==> src/rtl/spi_sd_pkg.sv <==
// Shared definitions for the SD-card-side SPI front end.
// Holds frame geometry, CRC7 polynomial, frame bit positions and the
// command receiver state encoding. No ports (package).
package spi_sd_pkg;

  localparam int FRAME_BITS = 48;
  localparam int ARG_W      = 32;
  localparam int IDX_W      = 6;

  // x^7 + x^3 + 1
  localparam logic [6:0] CRC7_POLY = 7'h09;

  // Bit positions within the 48-bit frame (bit 47 is sent first).
  localparam int START_POS = 47;
  localparam int TX_POS    = 46;
  localparam int IDX_MSB   = 45;
  localparam int ARG_MSB   = 39;
  localparam int CRC_MSB   = 7;
  localparam int END_POS   = 0;

  // Counter value when the final (end) bit is sampled, and the last
  // counter value whose bit still feeds the CRC (frame bit 8).
  localparam logic [5:0] LAST_CNT     = 6'(FRAME_BITS - 1);
  localparam logic [5:0] CRC_LAST_CNT = 6'(START_POS - 8);

  typedef enum logic {
    IDLE  = 1'b0,
    SHIFT = 1'b1
  } state_t;

  // One serial CRC7 step, MSB-first.
  function automatic logic [6:0] crc7_step(input logic [6:0] crc,
                                           input logic       din);
    logic fb;
    fb = din ^ crc[6];
    return {crc[5:0], 1'b0} ^ (fb ? CRC7_POLY : 7'h00);
  endfunction

endpackage

==> src/rtl/sd_crc7.sv <==
// Serial CRC7 accumulator (x^7 + x^3 + 1, init 0), MSB-first.
// Ports:
//   clk, rst   : clock, asynchronous active-high reset
//   clear      : restart from zero; when enable is also high the current
//                bit is folded into the fresh (zero) value
//   enable     : fold bit_in into the accumulator this edge
//   bit_in     : serial data bit
//   crc        : current 7-bit CRC value
module sd_crc7
  import spi_sd_pkg::*;
(
  input  logic       clk,
  input  logic       rst,
  input  logic       clear,
  input  logic       enable,
  input  logic       bit_in,
  output logic [6:0] crc
);

  logic [6:0] base;

  assign base = clear ? 7'h00 : crc;

  always_ff @(posedge clk or posedge rst) begin
    if (rst) begin
      crc <= 7'h00;
    end else if (enable) begin
      crc <= crc7_step(base, bit_in);
    end else if (clear) begin
      crc <= 7'h00;
    end
  end

endmodule

==> src/rtl/spi_cmd_receiver.sv <==
// SD SPI command receiver: deserialises 48-bit command frames from MOSI
// (sampled on rising CLK, SPI mode 0) once the card is initialised,
// checks framing and optionally CRC7, and presents index/argument.
//
// Ports:
//   CLK           : host SPI clock
//   reset         : asynchronous active-high reset
//   MOSI          : serial data, MSB first
//   CS            : chip select, active low; high during a frame aborts it
//   IsInitialized : gates new frame starts
//   cmd_valid     : one-cycle pulse, good framing; qualifies the fields below
//   cmd_index     : frame bits [45:40]
//   cmd_arg       : frame bits [39:8]
//   crc_ok        : received CRC7 matches computed CRC7
//   frame_error   : one-cycle pulse, bad transmission or end bit
//   busy          : high while in SHIFT
//
// Build option: define SPI_CMD_CRC_CHECK_EN to build the CRC7 checker.
// Without it no CRC logic exists and every good frame reports crc_ok = 1.
//
// Handshake: there is no back-pressure. cmd_valid and frame_error are
// single-cycle strobes; cmd_index/cmd_arg/crc_ok are stable from the
// cmd_valid cycle until the next good frame.
module spi_cmd_receiver
  import spi_sd_pkg::*;
(
  input  logic             CLK,
  input  logic             reset,
  input  logic             MOSI,
  input  logic             CS,
  input  logic             IsInitialized,
  output logic             cmd_valid,
  output logic [IDX_W-1:0] cmd_index,
  output logic [ARG_W-1:0] cmd_arg,
  output logic             crc_ok,
  output logic             frame_error,
  output logic             busy
);

  state_t     state, state_next;
  logic [5:0] cnt;

  // The start bit is always 0 and is never needed after detection, so only
  // frame bits 46..1 are retained; frame bit k lives at shreg[k-1] when the
  // end bit is on MOSI.
  logic [FRAME_BITS-3:0] shreg;

  logic start, last_bit, abort;
  logic frame_good, crc_match;
  logic [6:0] rx_crc;

  assign rx_crc     = shreg[CRC_MSB-1 -: 7];
  assign frame_good = shreg[TX_POS-1] & MOSI;
  assign busy       = (state == SHIFT);

  // ---------------- FSM ----------------
  always_ff @(posedge CLK or posedge reset) begin
    if (reset) state <= IDLE;
    else       state <= state_next;
  end

  always_comb begin
    state_next = state;
    start      = 1'b0;
    last_bit   = 1'b0;
    abort      = 1'b0;
    case (state)
      IDLE: begin
        if (IsInitialized && !CS && !MOSI) begin
          start      = 1'b1;
          state_next = SHIFT;
        end
      end
      SHIFT: begin
        if (CS) begin
          abort      = 1'b1;
          state_next = IDLE;
        end else if (cnt == LAST_CNT) begin
          last_bit   = 1'b1;
          state_next = IDLE;
        end
      end
      default: state_next = IDLE;
    endcase
  end

  // ---------------- CRC ----------------
`ifdef SPI_CMD_CRC_CHECK_EN
  logic       crc_en;
  logic [6:0] crc_val;

  // The start bit seeds the accumulator; frame bits 46..8 follow.
  assign crc_en = start | (busy && !CS && (cnt <= CRC_LAST_CNT));

  sd_crc7 u_crc7 (
    .clk    (CLK),
    .rst    (reset),
    .clear  (start),
    .enable (crc_en),
    .bit_in (MOSI),
    .crc    (crc_val)
  );

  assign crc_match = (crc_val == rx_crc);
`else
  logic unused_rx_crc;
  assign unused_rx_crc = ^rx_crc;
  assign crc_match     = 1'b1;
`endif

  // ---------------- datapath ----------------
  always_ff @(posedge CLK or posedge reset) begin
    if (reset) begin
      cnt         <= '0;
      shreg       <= '0;
      cmd_valid   <= 1'b0;
      frame_error <= 1'b0;
      cmd_index   <= '0;
      cmd_arg     <= '0;
      crc_ok      <= 1'b0;
    end else begin
      cmd_valid   <= 1'b0;
      frame_error <= 1'b0;

      if (start) begin
        cnt   <= 6'd1;
        shreg <= '0;
      end else if (abort) begin
        cnt   <= '0;
        shreg <= '0;
      end else if (busy) begin
        shreg <= {shreg[FRAME_BITS-4:0], MOSI};
        cnt   <= last_bit ? 6'd0 : cnt + 6'd1;
      end

      if (last_bit) begin
        if (frame_good) begin
          cmd_valid <= 1'b1;
          cmd_index <= shreg[IDX_MSB-1 -: IDX_W];
          cmd_arg   <= shreg[ARG_MSB-1 -: ARG_W];
          crc_ok    <= crc_match;
        end else begin
          frame_error <= 1'b1;
        end
      end
    end
  end

endmodule

==> config.mk <==
export PLATFORM = asap7
export DESIGN_NAME = spi_cmd_receiver
export DESIGN_NICKNAME = d
export VERILOG_FILES = /design/src/rtl/spi_sd_pkg.sv /design/src/rtl/sd_crc7.sv /design/src/rtl/spi_cmd_receiver.sv
export SDC_FILE = /design/constraint.sdc
export NUM_CORES = 1
export LEC_CHECK = 0
export BUFFER_PORTS_ARGS = -buffer_cell BUFx2_ASAP7_75t_R
export CORE_MARGIN = 1.2
export CORE_UTILIZATION = 25
export CORNER = TC
export DETAILED_ROUTE_END_ITERATION = 10
export GPL_ROUTABILITY_DRIVEN = 0
export RECOVER_POWER = 50
export SLEW_MARGIN = 20
export SYNTH_ARGS = -nofsm -noshare
export SYNTH_HDL_FRONTEND = slang
export SYNTH_HIERARCHICAL = 1
export SYNTH_MINIMUM_KEEP_SIZE = 0
export SYNTH_SLANG_ARGS = --single-unit
==> constraint.sdc <==
# times in ps, capacitances in fF
create_clock -name CLK -period 270 [get_ports CLK]
set_clock_uncertainty 10 [all_clocks]
set_input_delay 27 -clock CLK [delete_from_list [all_inputs] [get_ports CLK]]
set_output_delay 27 -clock CLK [all_outputs]
set_load 5 [all_outputs]
==> impl_metrics.tcl, run 1 <==
set metrics [dict create \
    outcome "finished clean" \
    cts-buffers-inserted 9 \
    drt_first_iter_violations 65 \
    master_of_the_slowest_instance_on_the_critical_path "DFFASRHQNx1" \
    place_ws_ps 1.630 \
    timing.critical_path.to_type "flop" \
    ant_nets 0 \
    timing.slew.headroom_pct 1.832 \
    timing.critical_path.cells "OR4x1 -> OR3x2 -> BUFx6f -> OA21x2 -> AOI21x1" \
    global_route.usage.total_pct 4.271 \
    timing.critical_path.required_ps 308 \
    final.setup.tns_ps 0 \
    grt_overflow 0 \
    r2r_slack_ps 0.2 \
    yosysTopAreaCell "DFFASRHQNx1" \
    core-area_um2 225.3 \
    die-width_um 17.66 \
    clock_edge_transition_at_the_registers_on_the_reported_setup_and_hold_paths_ps 27 \
    effective_utilization_at_floorplan_pct 25.83 \
    seq_power_share_pct 50.4 \
    cp_data_arrival_time_ps 308 \
    fp.dieArea_um2 311.8 \
    diodes 0 \
    rows 55 \
    cell_internal_pwr_uw 386.5 \
    first_global_vias 3291 \
    drc 0 \
    worst-setup-path-type "flop to flop" \
    port_buffers 46 \
    postSynthRegisterBits 94 \
    power.share.combinational_pct 11.0 \
    cp-startpoint "cnt[3]" \
    rr_startpoint "cnt[3]" \
    clock_sinks 94 \
    maximum_fanout_encountered_on_the_critical_timing_path 10 \
    final_layout_size_suffix_gt1_share_pct 30.10 \
    grt_first_pass_wirelength_um 1703 \
    yosys_warnings 32 \
    netlist_area_um2 58.20 \
    irDropWorstVdd_v 0.003193 \
    syn-instance-count 319 \
    boundaryPins 47 \
    finalMaxSlewViolations 0 \
    drt_pass1_iterations 4 \
    synthTopCellsByArea "DFFASRHQNx1 (61%), OAI22x1 (12%), AOI21x1 (7.8%)" \
    grt_setup_unrepaired "true" \
    critical-path-max-stage-delay_ps 66 \
    setup-violations-final 0 \
    avgViaCountPerCell 6.173 \
    final_nets 486 \
    final_critical_path_time_including_i_o_delays_and_setup_ps 269.8 \
    cts_root_buffer "BUFx4" \
    dr_total_vias 3673 \
    routed_wl_um 1092 \
    crit_path_start_kind "flop" \
    power.density_cell_area_nw_per_um2 7939 \
    clock_power_share_pct 38.7 \
    max-clock-path-buffers 2 \
    finalHoldWorstSlack_ps 15.69 \
    leakage_power_figure_nw 54.53 \
    routedWlPerCell_um 1.835 \
    cts.htree.levels 3 \
    final_hold_viol_count 0 \
    sw_frac_of_total_pct 32.39 \
    endpoint "cmd_arg[28]" \
    max_capacitance_violation_count 0 \
    postSynthAreaPerCell_um2 0.1825 \
    tritoncts "done" \
    grt_start_max_net_pins 48 \
    worst_r2r_endpoint "cmd_arg[28]" \
    worstHoldPathType "primary input to flop" \
    die_h_um 17.66 \
    synthDistinctLibCells 23 \
    worst_reg_to_reg_path_cell_count 5 \
    place.detailed.hpwl_um 738 \
    seq_area_frac_synth_pct 61.22 \
    switching_power_uw 185.2 \
    worstMarginPinSlew_ps 314.1 \
    final_critical_path_setup_slack_ps 0.1767 \
    clkLatencyLatePin_ps 66 \
    syn_to_final_growth_pct 23.75 \
    max_clock_freq_mhz 3706 \
    post-route-period-util_pct 99.93 \
    synth_top_area_share_pct 61.22 \
]
==> worst max-delay path: cells and delay by family (launching register included) <==
family	cells	cell delay (ps)
DFF	1	66
and+or+nand+nor	2	103
buffers and inverters	1	30
AOI/OAI and AO/OA	2	40
==> cell usage in the layout, fill, tap and decap left out <==
cell	synthesis	routed
OR2x2	3	3
BUFx3	7	12
BUFx2	13	55
AND3x1	3	3
OR3x1	1	2
DFFASRHQNx1	94	94
BUFx10	0	1
TIEHIx1	1	94
OA31x2	1	1
BUFx6f	3	12
AO31x2	1	1
BUFx4f	0	1
INVx4	0	3
OAI22x1	46	46
OAI21x1	4	4
NOR2x2	1	1
AO21x1	3	3
BUFx4	0	9
INVx1	49	49
OA211x2	4	4
OR3x2	2	2
INVx3	0	2
AOI211x1	1	1
NAND2x1	1	1
NOR2x1	2	2
OA21x2	39	39
OR4x1	1	1
AOI21x1	39	39
==> kinds of logic (layout without fill, tap and decap cells) <==
family / count (synthesis) / count (layout) / synth area share, %
AOI/OAI and AO/OA: 138 / 138 / 29.31
buffers and inverters: 72 / 144 / 7.114
DFF: 94 / 94 / 61.22
other: 1 / 94 / 0.07515
and+or+nand+nor: 14 / 15 / 2.280
==> sequential cells by signal, indices dropped and copies added (netlist names) <==
signal       count
busy             1
cmd_arg         32
cmd_index        6
cmd_valid        1
cnt              6
crc_ok           1
frame_error      1
shreg           46
==> power groups by stage <==
stage	Combinational (mW)	Clock [mW]	Sequential, mW
after floorplan	0.0445	0	0.300
after global placement	0.0605	0	0.297
after detailed placement	0.0619	0	0.298
after CTS	0.0637	0.227	0.288
after global routing	0.0664	0.238	0.288
final	0.0628	0.221	0.288
==> metrics by stage <==
step / util (%) / total power [mW] / cells / instance area (µm²)
after CTS: 31.61 / 0.5784 / 588 / 71.24
after global placement: 30.70 / 0.3579 / 566 / 69.17
after detailed placement: 30.70 / 0.3594 / 566 / 69.17
after floorplan: - / 0.3449 / 412 / 62.65
after global routing: 31.96 / 0.5925 / 595 / 72.03
final: 31.96 / 0.5718 / 595 / 72.03
==> repair_timing <==
| item | 4_1_cts | 5_1_grt |
|---|---|---|
| endpoints found under the hold margin | 39 | 0 |
| resized for setup | 1 | 14 |
| setup buffers | 0 | 4 |
| cloned | 0 | 3 |
| endpoints found under the setup margin | 5 | 39 |
| hold buffers | 7 | 0 |
| pin swaps | 0 | 2 |
==> how the worst min path moves through the flow <==
stage | depth (start not counted) | start | to
finish | 4 | IsInitialized | shreg[42]
global route | 4 | IsInitialized | shreg[42]
CTS | 4 | reset | cmd_arg[15]
detailed placement | 2 | MOSI | frame_error
global placement | 2 | MOSI | frame_error
floorplan | 1 | MOSI | frame_error
==> cells in the mapped netlist <==
cell / count
OA21x2: 39
BUFx3: 7
OAI21x1: 4
OAI22x1: 46
NAND2x1: 1
OA31x2: 1
AO21x1: 3
DFFASRHQNx1: 94
AND3x1: 3
OA211x2: 4
OR3x1: 1
AOI211x1: 1
OR4x1: 1
TIEHIx1: 1
OR2x2: 3
OR3x2: 2
NOR2x1: 2
AOI21x1: 39
INVx1: 49
NOR2x2: 1
AO31x2: 1
BUFx6f: 3
BUFx2: 13
==> area by class of cell <==
| cell class | count | area [µm²] |
|---|---|---|
| Clock buffer | 10 | 1.123 |
| Clock inverter | 5 | 0.4082 |
| Fill cell | 1020 | 153.3 |
| Multi-Input combinational cell | 153 | 18.47 |
| Sequential cell | 94 | 35.63 |
| Inverter | 49 | 2.143 |
| Tap cell | 110 | 3.208 |
| Timing Repair Buffer | 80 | 6.926 |
| Tie cell | 94 | 4.112 |
==> routing by layer <==
layer	share of wire, %	track usage, %	vias to the layer above	wire, µm
M5	1.9	0.8946	0	21
M4	8.5	1.993	35	93
M6	0	0	0	0
M2	39	9.747	2150	430
M1	-	-	1317	-
M3	50	8.307	171	547
M7	0	0	-	0
(Power assumes the default switching activity.)
==> inputs of run 2 (changes only) <==
GPL_TIMING_DRIVEN = 0   (was not set)
==> run 2 against run 1 <==
Net effect:
- the flow now finishes with violations (negative setup slack)
- via count rose by 0.93%
- global-route usage grew 0.17 points
- core utilization increased by 0.71 points
- sequential cell count unchanged
- power up 1.5%
- critical path depth unchanged
- non-clock buffer count is 18 higher
- largest cell class unchanged
==> impl_metrics.tcl, run 2 (same netlist as run 1, synthesis figures left out) <==
set metrics [dict create \
    tritoncts "done" \
    sw_frac_of_total_pct 31.15 \
    final_cell_mix "DFFASRHQNx1 (94), TIEHIx1 (94), BUFx2 (64)" \
    cts_root_buffer "BUFx4" \
    routedWlPerCell_um 1.765 \
    worst_reg_to_reg_path_cell_count 5 \
    irDropWorstVdd_v 0.002445 \
    timing.slew.headroom_pct 57.82 \
    critical_path_buf_inv_count 1 \
    ant_nets 0 \
    grt_first_pass_wirelength_um 1756 \
    effective_utilization_at_floorplan_pct 25.83 \
    avgViaCountPerCell 6.057 \
    die-width_um 17.66 \
    cell_internal_pwr_uw 399.6 \
    die_h_um 17.66 \
    final_layout_size_suffix_gt1_share_pct 32.67 \
    syn_to_final_growth_pct 26.50 \
    cp_data_arrival_time_ps 306 \
    max_clock_freq_mhz 3703 \
    power.share.combinational_pct 11.0 \
    final.setup.tns_ps -0.06162 \
    wirelength_m2_um 434 \
    reg_top3 "shreg x46, cmd_arg x32" \
    cts-buffers-inserted 9 \
    clock_sinks 94 \
    rows 55 \
    core-area_um2 225.3 \
    r2r_slack_ps -0.06 \
    wl_m4_um 87 \
    worstMarginPinSlew_ps 135.0 \
    master_of_the_slowest_instance_on_the_critical_path "DFFASRHQNx1" \
    power.density_cell_area_nw_per_um2 7884 \
    post-route-period-util_pct 100.0 \
    drt_pass1_iterations 4 \
    seq_power_share_pct 49.6 \
    final_hold_viol_count 0 \
    max-clock-path-buffers 2 \
    violations "negative setup slack" \
    clock_power_share_pct 39.4 \
    clock_edge_transition_at_the_registers_on_the_reported_setup_and_hold_paths_ps 28 \
    clkLatencyLatePin_ps 66 \
    diodes 0 \
    routed_wl_um 1080 \
    drt_first_iter_violations 65 \
    maximum_fanout_encountered_on_the_critical_timing_path 10 \
    switching_power_uw 180.8 \
    fp.dieArea_um2 311.8 \
    worst_r2r_endpoint "cmd_arg[4]" \
    boundaryPins 47 \
    worst-setup-path-type "flop to flop" \
    largest_register_ffs 46 \
    timing.critical_path.required_ps 306 \
    leakage_power_figure_nw 58.12 \
    largest-register "shreg" \
    first_global_vias 3413 \
    drc 0 \
    critical-path-top-delay-family "simple AND/OR/NAND/NOR gates" \
    grt_setup_unrepaired "true" \
    worstHoldPathType "primary input to async pin" \
    dr_total_vias 3707 \
    final_nets 503 \
    final_critical_path_time_including_i_o_delays_and_setup_ps 270.1 \
    outcome "finished, violations left" \
    place.detailed.hpwl_um 773.6 \
    finalMaxSlewViolations 0 \
    setup-violations-final 1 \
    timing.critical_path.cells "OR4x1 -> OR3x2 -> BUFx6f -> OA21x2 -> AOI21x1" \
    max_capacitance_violation_count 0 \
    timing.critical_path.to_type "flop" \
    grt_overflow 0 \
    rr_startpoint "cnt[2]" \
    cts.htree.levels 3 \
    wl_m3_um 538 \
    report.power.total_uw 580.5 \
    port_buffers 46 \
    final_critical_path_setup_slack_ps -0.06162 \
    grt_start_max_net_pins 31 \
    critical-path-max-stage-delay_ps 66 \
    crit_path_start_kind "flop" \
    global_route.usage.total_pct 4.445 \
]
-- run 2: worst max path at each step --
stage / start / endpoint / slack [ps] / cells past startpoint
global placement: cnt[0] / cmd_arg[7] / -27 / 5
detailed placement: cnt[0] / cmd_arg[4] / -32 / 5
global route: cnt[0] / cmd_arg[4] / -7 / 5
finish: cnt[2] / cmd_arg[4] / -0.06 / 5
floorplan: cnt[0] / cmd_arg[10] / -8 / 5
CTS: busy / cmd_arg[7] / -0.9 / 7
-- run 2: area by class of cell --
type	count	area, µm²
fill	1043	151.7
inverter	49	2.143
multi-input combinational	152	18.39
sequential	94	35.63
clock inverter	3	0.2187
tie	94	4.112
clock buffer	12	1.371
tap	110	3.208
timing repair buffer	75	5.905
buffer	23	2.654
-- run 2: routing by layer --
metal | vias to the layer above | GRT usage (%) | share of wire (%)
M7 | - | 0 | 0
M6 | 0 | 0 | 0
M5 | 0 | 0.9472 | 1.9
M4 | 30 | 1.943 | 8.1
M3 | 174 | 8.550 | 50
M2 | 2154 | 10.37 | 40
M1 | 1349 | - | -
-- run 2: tightest hold or removal path, cell delays in order --
cell and delay, ps:
BUFx2 15, BUFx2 17, BUFx2 17, INVx1 8, BUFx2 29
-- run 2: through the flow --
step	cell area, µm²	std cells	util [%]	hold WS (ps)	setup slack, ps
floorplan	62.65	412	-	19.86	-8.108
global placement	69.21	568	30.71	45.15	-26.91
detailed placement	70.19	571	31.15	25.13	-32.33
CTS	72.89	600	32.35	1.162	-0.9290
global route	73.63	612	32.68	4.140	-6.936
finish	73.63	612	32.68	4.100	-0.06162
-- run 2: what timing repair did --
action	CTS	global route
hold buffers	7	0
setup endpoints to repair	70	42
setup buffers	6	12
cloned	1	1
gates resized for setup	0	11
pin swaps	3	3
endpoints found under the hold margin	40	0
-- run 2: power groups by stage --
stage | logic [mW] | registers (mW) | clock network, mW
after global routing | 0.0682 | 0.288 | 0.244
after global placement | 0.0507 | 0.301 | 0
after detailed placement | 0.0561 | 0.301 | 0
after CTS | 0.0672 | 0.288 | 0.233
after floorplan | 0.0445 | 0.300 | 0
final | 0.0640 | 0.288 | 0.229
==> inputs of run 3 (changes only) <==
clock period = 350 ps   (was 270 ps; I/O delays follow)
==> run 3 against run 2 <==
Net effect:
- the run now ends clean
- final area decreased by 3.6%
- cell count decreased by 3.6%
- combinational power decreased by 36%
- clock-buffer cell count unchanged
- hold slack improved by 4.2 ps
- wire length decreased by 1.9%
- sequential cell count unchanged
- non-clock buffer count decreased by 23
- clock power decreased by 20%
- die area unchanged
- register-to-register slack improved by 42 ps
- power decreased by 23%
- critical endpoint is now cmd_arg[9]
- highest routed layer unchanged
==> impl_metrics.tcl, run 3 (same netlist as run 1, synthesis figures left out) <==
set metrics [dict create \
    drc 0 \
    global_route.usage.total_pct 4.348 \
    outcome "finished clean" \
    leakage_power_figure_nw 51.55 \
    drt_pass1_iterations 2 \
    design_area_um2 70.99 \
    tritoncts "done" \
    setup-violations-final 0 \
    die_h_um 17.66 \
    drt_first_iter_violations 101 \
    grt_start_max_net_pins 39 \
    clock_sinks 94 \
    irDropWorstVdd_v 0.002007 \
    placement_stage_cell_area_um2 69.50 \
    largest-register "shreg" \
    cp_data_arrival_time_ps 345 \
    final_nets 480 \
    final_hold_viol_count 0 \
    final_cell_mix "DFFASRHQNx1 (94), TIEHIx1 (94), BUFx2 (66)" \
    first_global_vias 3416 \
    stdcell_count 590 \
    avgViaCountPerCell 6.075 \
    fp.dieArea_um2 311.8 \
    multi_input_comb_area_um2 18.39 \
    dpl.cell_count 570 \
    largest_register_ffs 46 \
    clkLatencyLatePin_ps 66 \
    routed_wl_um 1060 \
    cts_root_buffer "BUFx4" \
    wl_m4_um 82 \
    post-route-period-util_pct 87.97 \
    max-clock-path-buffers 2 \
    boundaryPins 47 \
    finalMaxSlewViolations 0 \
    wirelength_m2_um 425 \
    fin_util_pct 31.50 \
    power.density_cell_area_nw_per_um2 6337 \
    timing.critical_path.to_type "flop" \
    max_capacitance_violation_count 0 \
    area.sequential_um2 35.63 \
    die-width_um 17.66 \
    grt_setup_unrepaired "false" \
    port_buffers 46 \
    ant_nets 0 \
    core-area_um2 225.3 \
    grt_overflow 0 \
    max_clock_freq_mhz 3248 \
    reg_top3 "shreg x46, cmd_arg x32" \
    timing.slew.headroom_pct 16.72 \
    maximum_fanout_encountered_on_the_critical_timing_path 10 \
    final_critical_path_time_including_i_o_delays_and_setup_ps 307.9 \
    diodes 0 \
    worstMarginPinSlew_ps 266.5 \
    rows 55 \
    syn_to_final_growth_pct 21.97 \
    cts-buffers-inserted 9 \
    grt_first_pass_wirelength_um 1735 \
    timing.critical_path.required_ps 387 \
    cts.repair_timing.setup_buffer_count 0 \
    crit_path_start_kind "flop" \
    dr_total_vias 3584 \
    worstHoldPathType "primary input to flop" \
    place.detailed.hpwl_um 780.9 \
    wl_m3_um 527 \
    effective_utilization_at_floorplan_pct 25.83 \
    post_cts_resized 0 \
    routedWlPerCell_um 1.797 \
    clock_edge_transition_at_the_registers_on_the_reported_setup_and_hold_paths_ps 28 \
    n_fill_cell 1068 \
    worst-setup-path-type "flop to flop" \
    cts.htree.levels 3 \
    final_layout_size_suffix_gt1_share_pct 29.58 \
]
run 3: changes by cell type in the layout (fill, tap and decap cells not counted), sizes merged:
cell,change
BUF,-23
INV,+1
run 3: report_power, final:
group | switching [mW] | internal (mW)
clock network | 0.108 | 0.0764
registers | 0.00528 | 0.220
logic | 0.0307 | 0.0101
total | 0.144 | 0.306
run 3: critical path: stages (launching register included):
cell and delay, ps:
DFFASRHQNx1 83, OR4x1 57, OR3x2 52, BUFx2 39, OA21x2 31, AOI21x1 13
run 3: final timing paths:
kind / depth (start not counted) / end / start / slack, ps
max in group asynchronous: 5 / cmd_arg[0] / reset / 101
hold / removal: 4 / shreg[0] / MOSI / 8
setup / recovery: 5 / cmd_arg[9] / cnt[0] / 42
setup reg to reg: 5 / cmd_arg[9] / cnt[0] / 42
min in group asynchronous: 4 / cmd_arg[13] / reset / 56
hold reg to reg: 1 / shreg[5] / shreg[4] / 48
run 3: through the flow:
stage	hold WS, ps	setup TNS (ps)	total power [mW]	worst slack (ps)
detailed placement	50.63	0	0.2742	42.04
global placement	50.21	-2063	0.2720	-24.86
finish	8.328	0	0.4499	42.09
CTS	6.009	0	0.4553	42.03
global route	2.316	0	0.4658	31.83
floorplan	28.03	0	0.2665	56.63
run 3: per-layer routing:
metal  vias up  share of wire (%)  GRT usage, %
M7           -                  0             0
M6           0                  0             0
M5           0                2.4         1.237
M4          30                7.7         1.778
M3         139                 50         8.501
M2        2111                 40         9.817
M1        1304                  -             -
run 3: repair_timing:
| action | CTS | global route |
|---|---|---|
| hold buffers | 4 | 0 |
| endpoints found under the setup margin | 0 | 0 |
| endpoints found under the hold margin | 33 | 0 |
run 3: layout make-up:
type | instances | area share (%)
repair buffers | 52 | 5.340
well taps | 110 | 4.518
clock inverters | 4 | 0.4929
inverters | 49 | 3.019
clock buffers | 12 | 1.931
multi-input cells | 152 | 25.90
tie cells | 94 | 5.792
flip-flops and latches | 94 | 50.20
plain buffers | 23 | 2.814
